`src/rtl/vend_change.sv`:
```
// Coin-credit vending controller: accumulates credit against PRICE, pulses a vend,
// then pays back any remainder (or a cancelled credit) as one-unit change pulses.
module vend_change #(
  parameter int PRICE     = 3,
  parameter int CREDIT_W  = 4,
  parameter int COIN3_VAL = 5
) (
  input  logic                clock_i,
  input  logic                reset_i,
  input  logic [1:0]          coin_i,
  input  logic                cancel_i,
  output logic                newspaper_o,
  output logic                change_pulse_o,
  output logic                coin_reject_o,
  output logic                busy_o,
  output logic [CREDIT_W-1:0] credit_o
);

  typedef enum logic [1:0] {
    COLLECT = 2'd0,
    VEND    = 2'd1,
    CHANGE  = 2'd2
  } state_t;

  localparam logic [CREDIT_W-1:0] PRICE_W = PRICE[CREDIT_W-1:0];
  localparam logic [CREDIT_W-1:0] COIN3_W = COIN3_VAL[CREDIT_W-1:0];
  localparam logic [CREDIT_W-1:0] ONE_W   = {{(CREDIT_W-1){1'b0}}, 1'b1};
  localparam logic [CREDIT_W-1:0] TWO_W   = ONE_W << 1;

  state_t              state_q, state_d;
  logic [CREDIT_W-1:0] credit_q, credit_d;
  logic                reject_q, reject_d;

  logic [CREDIT_W-1:0] coin_val;
  logic [CREDIT_W-1:0] sum;
  logic                coin_present;

  always_comb begin
    coin_val = '0;
    unique case (coin_i)
      2'b01:   coin_val = ONE_W;
      2'b10:   coin_val = TWO_W;
      2'b11:   coin_val = COIN3_W;
      default: coin_val = '0;
    endcase
  end

  assign coin_present = (coin_i != 2'b00);
  // Design constraints guarantee this sum cannot wrap, so no overflow guard.
  assign sum = credit_q + coin_val;

  // NOTE: every signal written here gets a default first, so no path leaves it
  // unassigned and no latch is inferred.
  always_comb begin
    state_d  = state_q;
    credit_d = credit_q;
    reject_d = 1'b0;
    unique case (state_q)
      COLLECT: begin
        if (cancel_i) begin
          reject_d = coin_present;
          if (credit_q != '0) state_d = CHANGE;
        end else if (coin_present) begin
          if (sum >= PRICE_W) begin
            state_d  = VEND;
            credit_d = sum - PRICE_W;
          end else begin
            credit_d = sum;
          end
        end
      end
      VEND: begin
        reject_d = coin_present;
        state_d  = (credit_q != '0) ? CHANGE : COLLECT;
      end
      CHANGE: begin
        reject_d = coin_present;
        if (credit_q <= ONE_W) begin
          credit_d = '0;
          state_d  = COLLECT;
        end else begin
          credit_d = credit_q - ONE_W;
        end
      end
      default: begin
        state_d  = COLLECT;
        credit_d = '0;
      end
    endcase
  end

  // NOTE: state registers use non-blocking assignments so every flop samples
  // the pre-edge values of the others; blocking here would create ordering races.
  always_ff @(posedge clock_i) begin
    if (reset_i) begin
      state_q  <= COLLECT;
      credit_q <= '0;
      reject_q <= 1'b0;
    end else begin
      state_q  <= state_d;
      credit_q <= credit_d;
      reject_q <= reject_d;
    end
  end

  assign newspaper_o    = (state_q == VEND);
  assign change_pulse_o = (state_q == CHANGE);
  assign busy_o         = (state_q != COLLECT);
  assign coin_reject_o  = reject_q;
  assign credit_o       = credit_q;

endmodule
```
`config.mk`:
```
export PLATFORM = ihp-sg13g2
export DESIGN_NAME = vend_change
export DESIGN_NICKNAME = d
export VERILOG_FILES = /design/src/rtl/vend_change.sv
export SDC_FILE = /design/constraint.sdc
export NUM_CORES = 1
export LEC_CHECK = 0
export ABC_AREA = 1
export BUFFER_PORTS_ARGS = -buffer_cell sg13g2_buf_2
export CAP_MARGIN = 5
export CORE_AREA = 20 20 83 86
export DETAILED_ROUTE_END_ITERATION = 7
export DIE_AREA = 0 0 103 106
export PLACE_DENSITY_LB_ADDON = 0.1
export SYNTH_ARGS = -nofsm -noshare
export SYNTH_HDL_FRONTEND = slang
export SYNTH_SLANG_ARGS = --single-unit
```
`constraint.sdc`:
```
create_clock -name clock_i -period 1.5 [get_ports clock_i]
set_clock_uncertainty 0.05 [all_clocks]
set_input_delay 0.15 -clock clock_i [delete_from_list [all_inputs] [get_ports clock_i]]
set_output_delay 0.15 -clock clock_i [all_outputs]
set_load 0.1 [all_outputs]
```
======== Yosys cells after proc, flatten, opt, wreduce, memory -nomap -nowiden ========
Index checks and enable logic that the tools add are counted.
storage, ports and cells
  register bits after elaboration ......... 7
  input port bits ......................... 5
  word-level logic and storage cells ...... 42
cells by class
  $add $sub $neg .......................... 3
  magnitude comparators ................... 2
  equality and inequality tests ........... 11
  mux-type cells .......................... 15
  bitwise gates (word level) .............. 1
  reductions and logical operators ........ 7
operator list
  kind                                                               number
  2-to-1 mux 4 bit                                                   4
  2-to-1 mux 2 bit                                                   6
  one-hot mux 4 bit (3 select lines)                                 1
  inequality test 3 bit, second input constant                       3
  one-hot mux 3 bit (3 select lines)                                 1
  equality test 2 bit, second input constant                         3
  one-hot mux 2 bit (3 select lines)                                 1
  adder 4 bit                                                        1
  equality test 2 x 1 -> 1 bit, second input constant                2
  greater-or-equal comparator 4 x 2 -> 1 bit, second input constant  1
  less-or-equal comparator 4 x 1 -> 1 bit, second input constant     1
  inequality test 2 bit, second input constant                       2
  AND reduction 4 bit                                                1
  nonzero test 2 bit                                                 2
  nonzero test 4 bit                                                 1
  subtractor 4 x 1 -> 4 bit, second input constant                   1
  subtractor 4 x 2 -> 4 bit, second input constant                   1
  AND reduction 3 bit                                                1
  zero test 2 bit                                                    1
  inequality test 2 x 1 -> 1 bit, second input constant              1
  one-hot mux 1 bit (2 select lines)                                 1
  OR reduction 2 bit                                                 1
  2-to-1 mux 1 bit                                                   1
  inverter 1 bit                                                     1

======== Depth between registers and ports, before layout ========
Gate-level depths: netlist of the first run.
  depth after elaboration ................. 8
  gate-level depth with buffers ........... 13
  depth with buffers taken out ............ 13

======== Worst setup path after synthesis of the first run ========
No wires, ideal clock.
  path type ............................... reg-to-reg
  from .................................... reg state_q[1]
  to ...................................... reg state_q[1]
  library setup time ...................... 0.118 ns
  arrival time ............................ 1.453 ns
  data required time ...................... 1.332 ns
  setup slack ............................. -0.121 ns
  cell stages (with the launch flop) ...... 10
  cells stage by stage .................... dfrbpq_1 -> inv_1 -> nor2_1 -> inv_1 -> nor2_1 -> inv_1 -> and2_1 -> nand2_2 -> nand2_2 -> nor2b_2
between the ends
  cells in the longest elaborated chain, start to end .. 3
  elaborated cells between the ends (all ways) .. 9
  classes of those cells .................. 6 x eq/ne; 1 x mux; 2 x reduce/logical
RTL lines
  element                                   RTL line  RTL
  start, declared                           30        state_t state_q, state_d;
  start signal, assigned                    100       state_q <= state_d;
  equality test 2 bit (*)                   -
  via change_pulse_o                        13        output logic change_pulse_o,
  inequality test 2 x 1 -> 1 bit (no line)  -
  AND reduction 4 bit (no line)             -
Mark *: on every way through the listed nets, which the timed path passes. The rest lies on a longest branch.
A chain may end at the register's enable or synchronous reset.

======== Final worst setup path of the first run ========
  from .................................... reg credit_q[2], in the netlist credit_o[2]
  to ...................................... reg state_q[1]
between the ends
  cells in the longest elaborated chain, start to end .. 4
  elaborated cells between the ends (all ways) .. 10
  classes of those cells .................. 1 x add/sub; 2 x order compare; 3 x eq/ne; 2 x mux; 2 x reduce/logical
RTL lines
  element                                     RTL line  RTL
  start, declared                             31        logic [CREDIT_W-1:0] credit_q, credit_d;
  start signal, assigned                      101       credit_q <= credit_d;
  adder 4 bit                                 50        assign sum = credit_q + coin_val;
  greater-or-equal comparator 4 x 2 -> 1 bit  64        if (sum >= PRICE_W) begin
  inequality test 3 bit (no line)             -
  AND reduction 4 bit (no line)               -
Several ways; a longest one is shown, not always the timed one.

==> results_dict.tcl, run 1 <==
set metrics [dict create \
    outcome "finished clean" \
    core-area_um2 3770 \
    leakage_nw 156 \
    layout-drive-gt1-share_pct 30.2 \
    first_pass_iters 2 \
    ff_latch_area_um2 343 \
    powerDensity_nw_per_um2 860 \
    fillers 274 \
    cp-startpoint "credit_o[2]" \
    cp-end-kind "flop" \
    pre_cts_ws_ns 0.254 \
    cts_root_buf "buf_2" \
    die_x_um 103 \
    startpoint_type "flop" \
    ys_types 21 \
    cts_hold_buf 0 \
    hold_viol 0 \
    clk_latency_ns 0.16 \
    cts_setup_buffers 0 \
    tap_cells 0 \
    drc 0 \
    maxCapViolCount 0 \
    p_total_mw 1.12 \
    grt_pass1_wl_um 3810 \
    cts_resized 0 \
    peakVddDrop_mv 3.30 \
    multi_input_area_um2 697 \
    tns_ns 0 \
    fp-row-count 16 \
    ys_ff_latch 7 \
    clockBufferDepth 2 \
    wl_per_cell_um 18.9 \
    fmax_mhz 800 \
    port_buffers 12 \
    min_period_over_period_pct 83.4 \
    ios 13 \
    clock-sinks 7 \
    synthToLayoutAreaGrowth_pct 16.9 \
    floorplan.initialDensity_pct 29.6 \
    layout_common_cells "buf_2 (15), nand2_1 (14), inv_1 (13), nand2_2 (10), a21oi_1 (8)" \
    cp.required_ns 1.49 \
    setup_violations 0 \
    grt_max_degree 8 \
    hold_class "primary input to flop" \
    diodes 0 \
    nNetsFinal 122 \
    tritoncts "built" \
    cts_made_buffers 3 \
    cts-htree-levels 1 \
    r2r-start "credit_o[2]" \
    critical_path_arrival_ns 1.24 \
    gp_congestion 0.494 \
    grt_pass1_vias 657 \
    period_minus_slack_ns 1.25 \
    grt_overflow_total 0 \
    netlist_area_um2 1120 \
    antenna_found_initial 0 \
    dp_hpwl_um 1880 \
    relSlewSlack_pct 91.4 \
    drt-initial-drc-count 12 \
    drt_wl_total_um 2190 \
    final_common_cell "buf_2" \
    postRouteAntennaNets 0 \
    setup_ws_ns 0.250 \
    die-area_um2 10900 \
    slew_viol_final 0 \
    postSynthCellCount 94 \
    worstMarginPinSlew_ns 0.216 \
    routed-via-count 592 \
    die_h_um 106 \
    vias_per_cell 5.10 \
    path_clk_slew_ns 0.05 \
    rsz0062_at_grt "false" \
    hp-start "reset_i" \
    synth_area_per_cell_um2 11.9 \
    drv_fanout 0 \
    critical_path_class "flop to flop" \
    crit_path_max_fanout 6 \
    synth-seq-area-share_pct 30.7 \
    track_usage_pct 3.20 \
    yosys_warnings 1 \
]
critical path, cell delays in order, from the launching register on:
cell	delay [ns]
dfrbpq_1	0.26
inv_1	0.11
nand2_1	0.06
nand2_1	0.06
nor2_2	0.07
nor2_2	0.05
nor2_2	0.06
nand3_1	0.12
nand2_1	0.07
nand2_2	0.06
nand2_2	0.04
nand2_2	0.04
nor2b_2	0.08
per-layer routing:
| layer | GRT usage, % | wire length, um | up-vias | part of all wire, % |
|---|---|---|---|---|
| Metal1 | - | - | 345 | - |
| Metal2 | 8.32 | 1240 | 245 | 56 |
| Metal3 | 4.97 | 952 | 2 | 43 |
| Metal4 | 0 | 1 | 0 | 0.046 |
| Metal5 | 0 | 0 | - | 0 |
where the power goes:
group          internal [mW]  switching, mW  total, mW
sequential             0.322         0.0523      0.374
clock                 0.0415         0.0445     0.0862
combinational          0.194          0.468      0.662
through the flow:
step / instance area [um2] / std cells / util [%] / hold WS (ns)
6_report: 1300 / 116 / 34.6 / 0.0837
5_1_grt: 1300 / 116 / 34.6 / 0.0762
4_1_cts: 1300 / 116 / 34.6 / 0.0761
3_5_place_dp: 1270 / 112 / 33.7 / 0.251
3_3_place_gp: 1270 / 112 / 33.7 / 0.255
2_1_floorplan: 1160 / 100 / - / 0.153
synth_stat cells:
master | number | area [um2]
nand2_1 | 14 | 102
inv_1 | 12 | 65.3
nand2_2 | 10 | 109
a21oi_1 | 8 | 72.6
dfrbpq_1 | 7 | 343
nand3_1 | 7 | 63.5
nor2_1 | 7 | 50.8
nor2_2 | 6 | 65.3
nor3_1 | 4 | 36.3
xnor2_1 | 4 | 58.1
o21ai_1 | 3 | 27.2
a22oi_1 | 2 | 21.7
nand2b_1 | 2 | 18.1
a21oi_2 | 1 | 14.5
and2_1 | 1 | 9.07
and3_1 | 1 | 12.7
inv_2 | 1 | 7.26
nand4_1 | 1 | 10.9
nor2b_1 | 1 | 9.07
nor2b_2 | 1 | 12.7
tiehi | 1 | 7.26
flip-flops by register name, indices dropped and copies added (netlist names):
| signal | cells |
|---|---|
| credit_o | 4 |
| state_q | 2 |
| coin_reject_o | 1 |
final timing paths:
check                                   end  slack (ns)  cells past startpoint
worst min-delay path            credit_o[2]        0.08                      2
worst max-delay path             state_q[1]        0.25                     12
worst min register to register  credit_o[3]        0.32                      2
worst max register to register   state_q[1]        0.25                     12
layout make-up:
class / count / area share, %
inverter: 13 / 5.56
clock buffer: 3 / 2.09
clock inverter: 1 / 0.417
timing repair buffer: 12 / 8.34
sequential: 7 / 26.3
tie: 7 / 3.89
multi-input combinational: 73 / 53.4
cells by family (layout without fill, tap and decap cells):
logic type / Yosys count / count (layout) / synth area share, %
and+or+nand+nor: 55 / 55 / 44.7
AOI/OAI and AO/OA: 14 / 14 / 12.2
buffers and inverters: 13 / 29 / 6.50
DFF: 7 / 7 / 30.7
xor gates and xnor gates: 4 / 4 / 5.20
other: 1 / 7 / 0.650
Power figures use the tool's default switching activity.
==> run 2: changes to the inputs <==
==> constraint.sdc (replaced) <==
create_clock -name clock_i -period 1.1 [get_ports clock_i]
set_clock_uncertainty 0.05 [all_clocks]
set_input_delay 0.11 -clock clock_i [delete_from_list [all_inputs] [get_ports clock_i]]
set_output_delay 0.11 -clock clock_i [all_outputs]
set_load 0.1 [all_outputs]
==> run 2 against run 1 <==
  * The run now ends with setup timing unresolved
  * Clock power rose by 45%
  * Final cell count rose by 21%
  * Die area did not move
  * Critical endpoint is now credit_o[0]
  * Critical path depth fell by 1
  * Sequential share of layout area fell by 3.3 points
  * Via count rose by 13%
==> results_dict.tcl, run 2 (synthesized netlist as in run 1, its figures left out) <==
set metrics [dict create \
    outcome "complete, but fails checks" \
    violations "setup timing" \
    first_pass_iters 4 \
    postRouteAntennaNets 0 \
    maxCapViolCount 0 \
    cts_hold_buf 0 \
    dp_hpwl_um 2000 \
    cts_root_buf "buf_2" \
    clk_latency_ns 0.16 \
    drv_fanout 0 \
    tap_cells 0 \
    critical_path_class "flop to flop" \
    leakage_nw 142 \
    track_usage_pct 3.38 \
    port_buffers 12 \
    fmax_mhz 871 \
    diodes 0 \
    fillers 278 \
    rsz0062_at_grt "true" \
    min_period_over_period_pct 104 \
    cp.required_ns 1.09 \
    routed-via-count 669 \
    worstMarginPinSlew_ns 0.240 \
    clockBufferDepth 2 \
    critical-path-max-stage-delay_ns 0.21 \
    grt_max_degree 7 \
    layout-drive-gt1-share_pct 33.6 \
    grt_pass1_vias 736 \
    pre_cts_ws_ns -0.0545 \
    tritoncts "built" \
    nNetsFinal 146 \
    powerDensity_nw_per_um2 1110 \
    clock-sinks 7 \
    layout_common_cells "buf_1 (23), buf_2 (16), nand2_2 (13), nand2_1 (11), inv_1 (10)" \
    slowest_stage "dfrbpq_2" \
    largest_register_ffs 4 \
    ff_latch_area_um2 348 \
    startpoint_type "flop" \
    wl_per_cell_um 16.8 \
    cp-end-kind "flop" \
    stdcell_count 140 \
    final_common_cell "buf_1" \
    die_h_um 106 \
    peakVddDrop_mv 14.5 \
    floorplan.initialDensity_pct 29.6 \
    period_minus_slack_ns 1.15 \
    drc 0 \
    slew_viol_final 0 \
    cts-htree-levels 1 \
    ios 13 \
    multi_input_area_um2 715 \
    path_clk_slew_ns 0.06 \
    drt-initial-drc-count 29 \
    vias_per_cell 4.78 \
    synthToLayoutAreaGrowth_pct 35.6 \
    die_x_um 103 \
    final_util_pct 40.1 \
    antenna_found_initial 0 \
    setup_ws_ns -0.0484 \
    drt_wl_total_um 2360 \
    place_inst 134 \
    grt_pass1_wl_um 4020 \
    tns_ns -0.0921 \
    relSlewSlack_pct 90.4 \
    die-area_um2 10900 \
    critical_path_arrival_ns 1.14 \
    core-area_um2 3770 \
    grt_overflow_total 0 \
    cts_made_buffers 3 \
    setup_violations 3 \
    cp_cell_sequence "nand2_2 -> nand2_2 -> nand2_2 -> nor2_2 -> nor2_2 -> nor2_2 -> nand3_1 -> buf_1 -> nand2b_1 -> nand3_1 -> a21oi_1" \
    hold_class "primary input to flop" \
    fp-row-count 16 \
    gp_congestion 0.490 \
    hold_viol 0 \
    crit_path_max_fanout 3 \
]
[run 2: timing repair]
item                       CTS  global route
setup buffers                2             3
setup endpoints to repair    3             6
resized for setup            0             3
pin swaps                    2             4
[run 2: metrics by stage]
step                      area (um2)  power [mW]  hold WS, ns
final                           1510        1.68       0.0350
after global routing            1510        1.80       0.0340
after CTS                       1500        1.69       0.0319
after detailed placement        1460        1.55        0.211
after global placement          1460        1.55        0.213
after floorplan                 1190        1.29        0.113
[run 2: worst max-delay path, delay by kind of cell, from the launching register on]
| family | cells | cell delay (ns) |
|---|---|---|
| buffers and inverters | 1 | 0.10 |
| DFF | 1 | 0.21 |
| and+or+nand+nor | 9 | 0.59 |
| AOI/OAI and AO/OA | 1 | 0.08 |
[run 2: per-layer routing]
| layer | wire, um | GRT usage (%) | vias up |
|---|---|---|---|
| Metal1 | - | - | 395 |
| Metal2 | 1350 | 9.01 | 270 |
| Metal3 | 984 | 5.10 | 4 |
| Metal4 | 25 | 0 | 0 |
| Metal5 | 0 | 0 | - |
[run 2: power breakdown]
group          total [mW]  switching (mW)  internal (mW)
Clock               0.125          0.0679         0.0568
Combinational        1.07           0.715          0.351
Sequential          0.484          0.0401          0.444
Total                1.68           0.823          0.852
[run 2: path summary, 6_finish.rpt]
kind                            depth (start not counted)         from           to  slack [ns]
worst min-delay path                                    2      reset_i  credit_o[2]        0.04
worst max register to register                         11  credit_o[0]  credit_o[0]       -0.05
worst max-delay path                                   11  credit_o[0]  credit_o[0]       -0.05
worst min register to register                          3   state_q[1]   state_q[1]        0.39
[run 2: layout make-up]
class / instances / area share, %
clock buffers: 3 / 1.80
flip-flops and latches: 7 / 23.0
repair buffers: 36 / 18.8
tie cells: 7 / 3.36
inverters: 13 / 5.40
multi-input cells: 73 / 47.2
clock inverters: 1 / 0.360
==> run 3: changes to the inputs <==
--- a/config.mk
+++ b/config.mk
@@ -9,6 +9,7 @@
 export BUFFER_PORTS_ARGS = -buffer_cell sg13g2_buf_2
 export CAP_MARGIN = 5
 export CORE_AREA = 20 20 83 86
+export CTS_BUF_LIST = sg13g2_buf_8
 export DETAILED_ROUTE_END_ITERATION = 7
 export DIE_AREA = 0 0 103 106
 export PLACE_DENSITY_LB_ADDON = 0.1
==> run 3 against run 2 <==
  * The run still ends with setup timing unresolved
  * Final cell count is 1.4% lower
  * Power up 8.9%
  * Sequential power is 1% higher
  * Fmax is 3.8% higher
  * Clock-buffer cell count is the same
  * Non-clock buffer count decreased by 2
  * Critical path depth increased by 1
  * First-iteration DRC count fell by 3.4%
  * Sequential share of layout area decreased by 0.41 points
  * Clock power up 130%
  * Hold slack better by 0.045 ns
  * Critical path type unchanged
  * Largest power group unchanged
==> results_dict.tcl, run 3 (synthesized netlist as in run 1, its figures left out) <==
set metrics [dict create \
    period_minus_slack_ns 1.11 \
    ios 13 \
    core-area_um2 3770 \
    drc 0 \
    setup_ws_ns -0.00687 \
    whs_ns 0.0799 \
    min_period_over_period_pct 101 \
    final_common_cell "buf_1" \
    drv_fanout 0 \
    tritoncts "built" \
    hold_viol 0 \
    rsz0062_at_grt "true" \
    slew_viol_final 0 \
    worstMarginPinSlew_ns 0.256 \
    clk_latency_ns 0.12 \
    cp-end-kind "flop" \
    routed-via-count 658 \
    track_usage_pct 3.35 \
    place_area_um2 1460 \
    wl_metal2_um 1330 \
    powerDensity_nw_per_um2 1180 \
    drt_wl_total_um 2350 \
    drt-initial-drc-count 28 \
    layout_common_cells "buf_1 (22), nand2_2 (12), nand2_1 (12), buf_2 (12), inv_1 (10)" \
    crit_path_max_fanout 3 \
    cp.required_ns 1.06 \
    floorplan.initialDensity_pct 29.6 \
    layout-drive-gt1-share_pct 33.3 \
    startpoint_type "flop" \
    diodes 0 \
    fmax_mhz 903 \
    die_h_um 106 \
    die_x_um 103 \
    dp_hpwl_um 2000 \
    cts_made_buffers 3 \
    wl_per_cell_um 17.0 \
    peakVddDrop_mv 18.5 \
    die-area_um2 10900 \
    grt_pass1_wl_um 4000 \
    outcome "complete, but fails checks" \
    critical_path_class "flop to flop" \
    postRouteAntennaNets 0 \
    grt_pass1_vias 734 \
    fillers 275 \
    hold_class "primary input to flop" \
    antenna_found_initial 0 \
    clock-sinks 7 \
    path_clk_slew_ns 0.02 \
    port_buffers 12 \
    violations "setup timing" \
    nNetsFinal 144 \
    clockBufferDepth 2 \
    fp-row-count 16 \
    gp_congestion 0.490 \
    design_area_um2 1540 \
    first_pass_iters 4 \
    maxCapViolCount 0 \
    vias_per_cell 4.77 \
    setup_violations 1 \
    metal4_wirelength_um 41 \
    cts-htree-levels 1 \
    leakage_nw 141 \
    grt_overflow_total 0 \
    wl_metal3_um 973 \
    largest_register_ffs 4 \
    p_total_mw 1.82 \
    relSlewSlack_pct 89.8 \
    critical_path_arrival_ns 1.06 \
    cts_root_buf "buf_8" \
    tap_cells 0 \
    synthToLayoutAreaGrowth_pct 38.0 \
    grt_max_degree 7 \
]
[run 3: final timing paths]
path / end / startpoint / cells past startpoint / slack, ns
max: state_q[1] / credit_o[0] / 12 / -0.007
min: credit_o[2] / reset_i / 2 / 0.08
max reg2reg: state_q[1] / credit_o[0] / 12 / -0.007
min reg2reg: credit_o[3] / credit_o[3] / 3 / 0.38
[run 3: worst max-delay path, cell delays in order (launching register included)]
cell and delay, ns:
dfrbpq_2 0.20, nand2_2 0.07, nand2_2 0.04, nand2_2 0.06, nor2_2 0.07, nor2_2 0.04, nor2_2 0.05, nand3_1 0.12
nand2_1 0.07, nand2_2 0.06, nand2_2 0.04, nand2_2 0.04, nor2b_2 0.08
[run 3: final cells by class]
type	count	area [um2]	area share, %
Clock buffer	3	70.8	4.59
Clock inverter	1	5.44	0.353
Inverter	13	81.6	5.30
Multi-Input combinational cell	73	715	46.4
Sequential cell	7	348	22.6
Tie cell	7	50.8	3.30
Timing Repair Buffer	34	269	17.4
[run 3: report_power, final]
group,internal (mW),switching (mW)
Clock,0.203,0.0806
Sequential,0.447,0.0421
Combinational,0.342,0.710
Total,0.992,0.832
[run 3: per-stage QoR]
step	util [%]	instances	worst slack [ns]	TNS [ns]
after floorplan	-	100	-0.167	-0.517
after global placement	38.6	134	-0.0278	-0.0620
after detailed placement	38.6	134	-0.0545	-0.112
after CTS	40.6	138	-0.0170	-0.0170
after global routing	40.8	138	-0.125	-0.440
final	40.8	138	-0.00687	-0.00687
[run 3: timing repair]
action                                  CTS  global route
pin swaps                                 3             4
gates resized for setup                   0             2
endpoints found under the setup margin    1             6
hold buffers                              0             0
setup buffers                             0             1
gates cloned                              0             0
[run 3: routing by layer]
metal | up-vias | GRT usage, % | share of wire, %
Metal3 | 12 | 5.10 | 41
Metal2 | 256 | 8.87 | 57
Metal1 | 390 | - | -
Metal4 | 0 | 0 | 1.7
Metal5 | - | 0 | 0
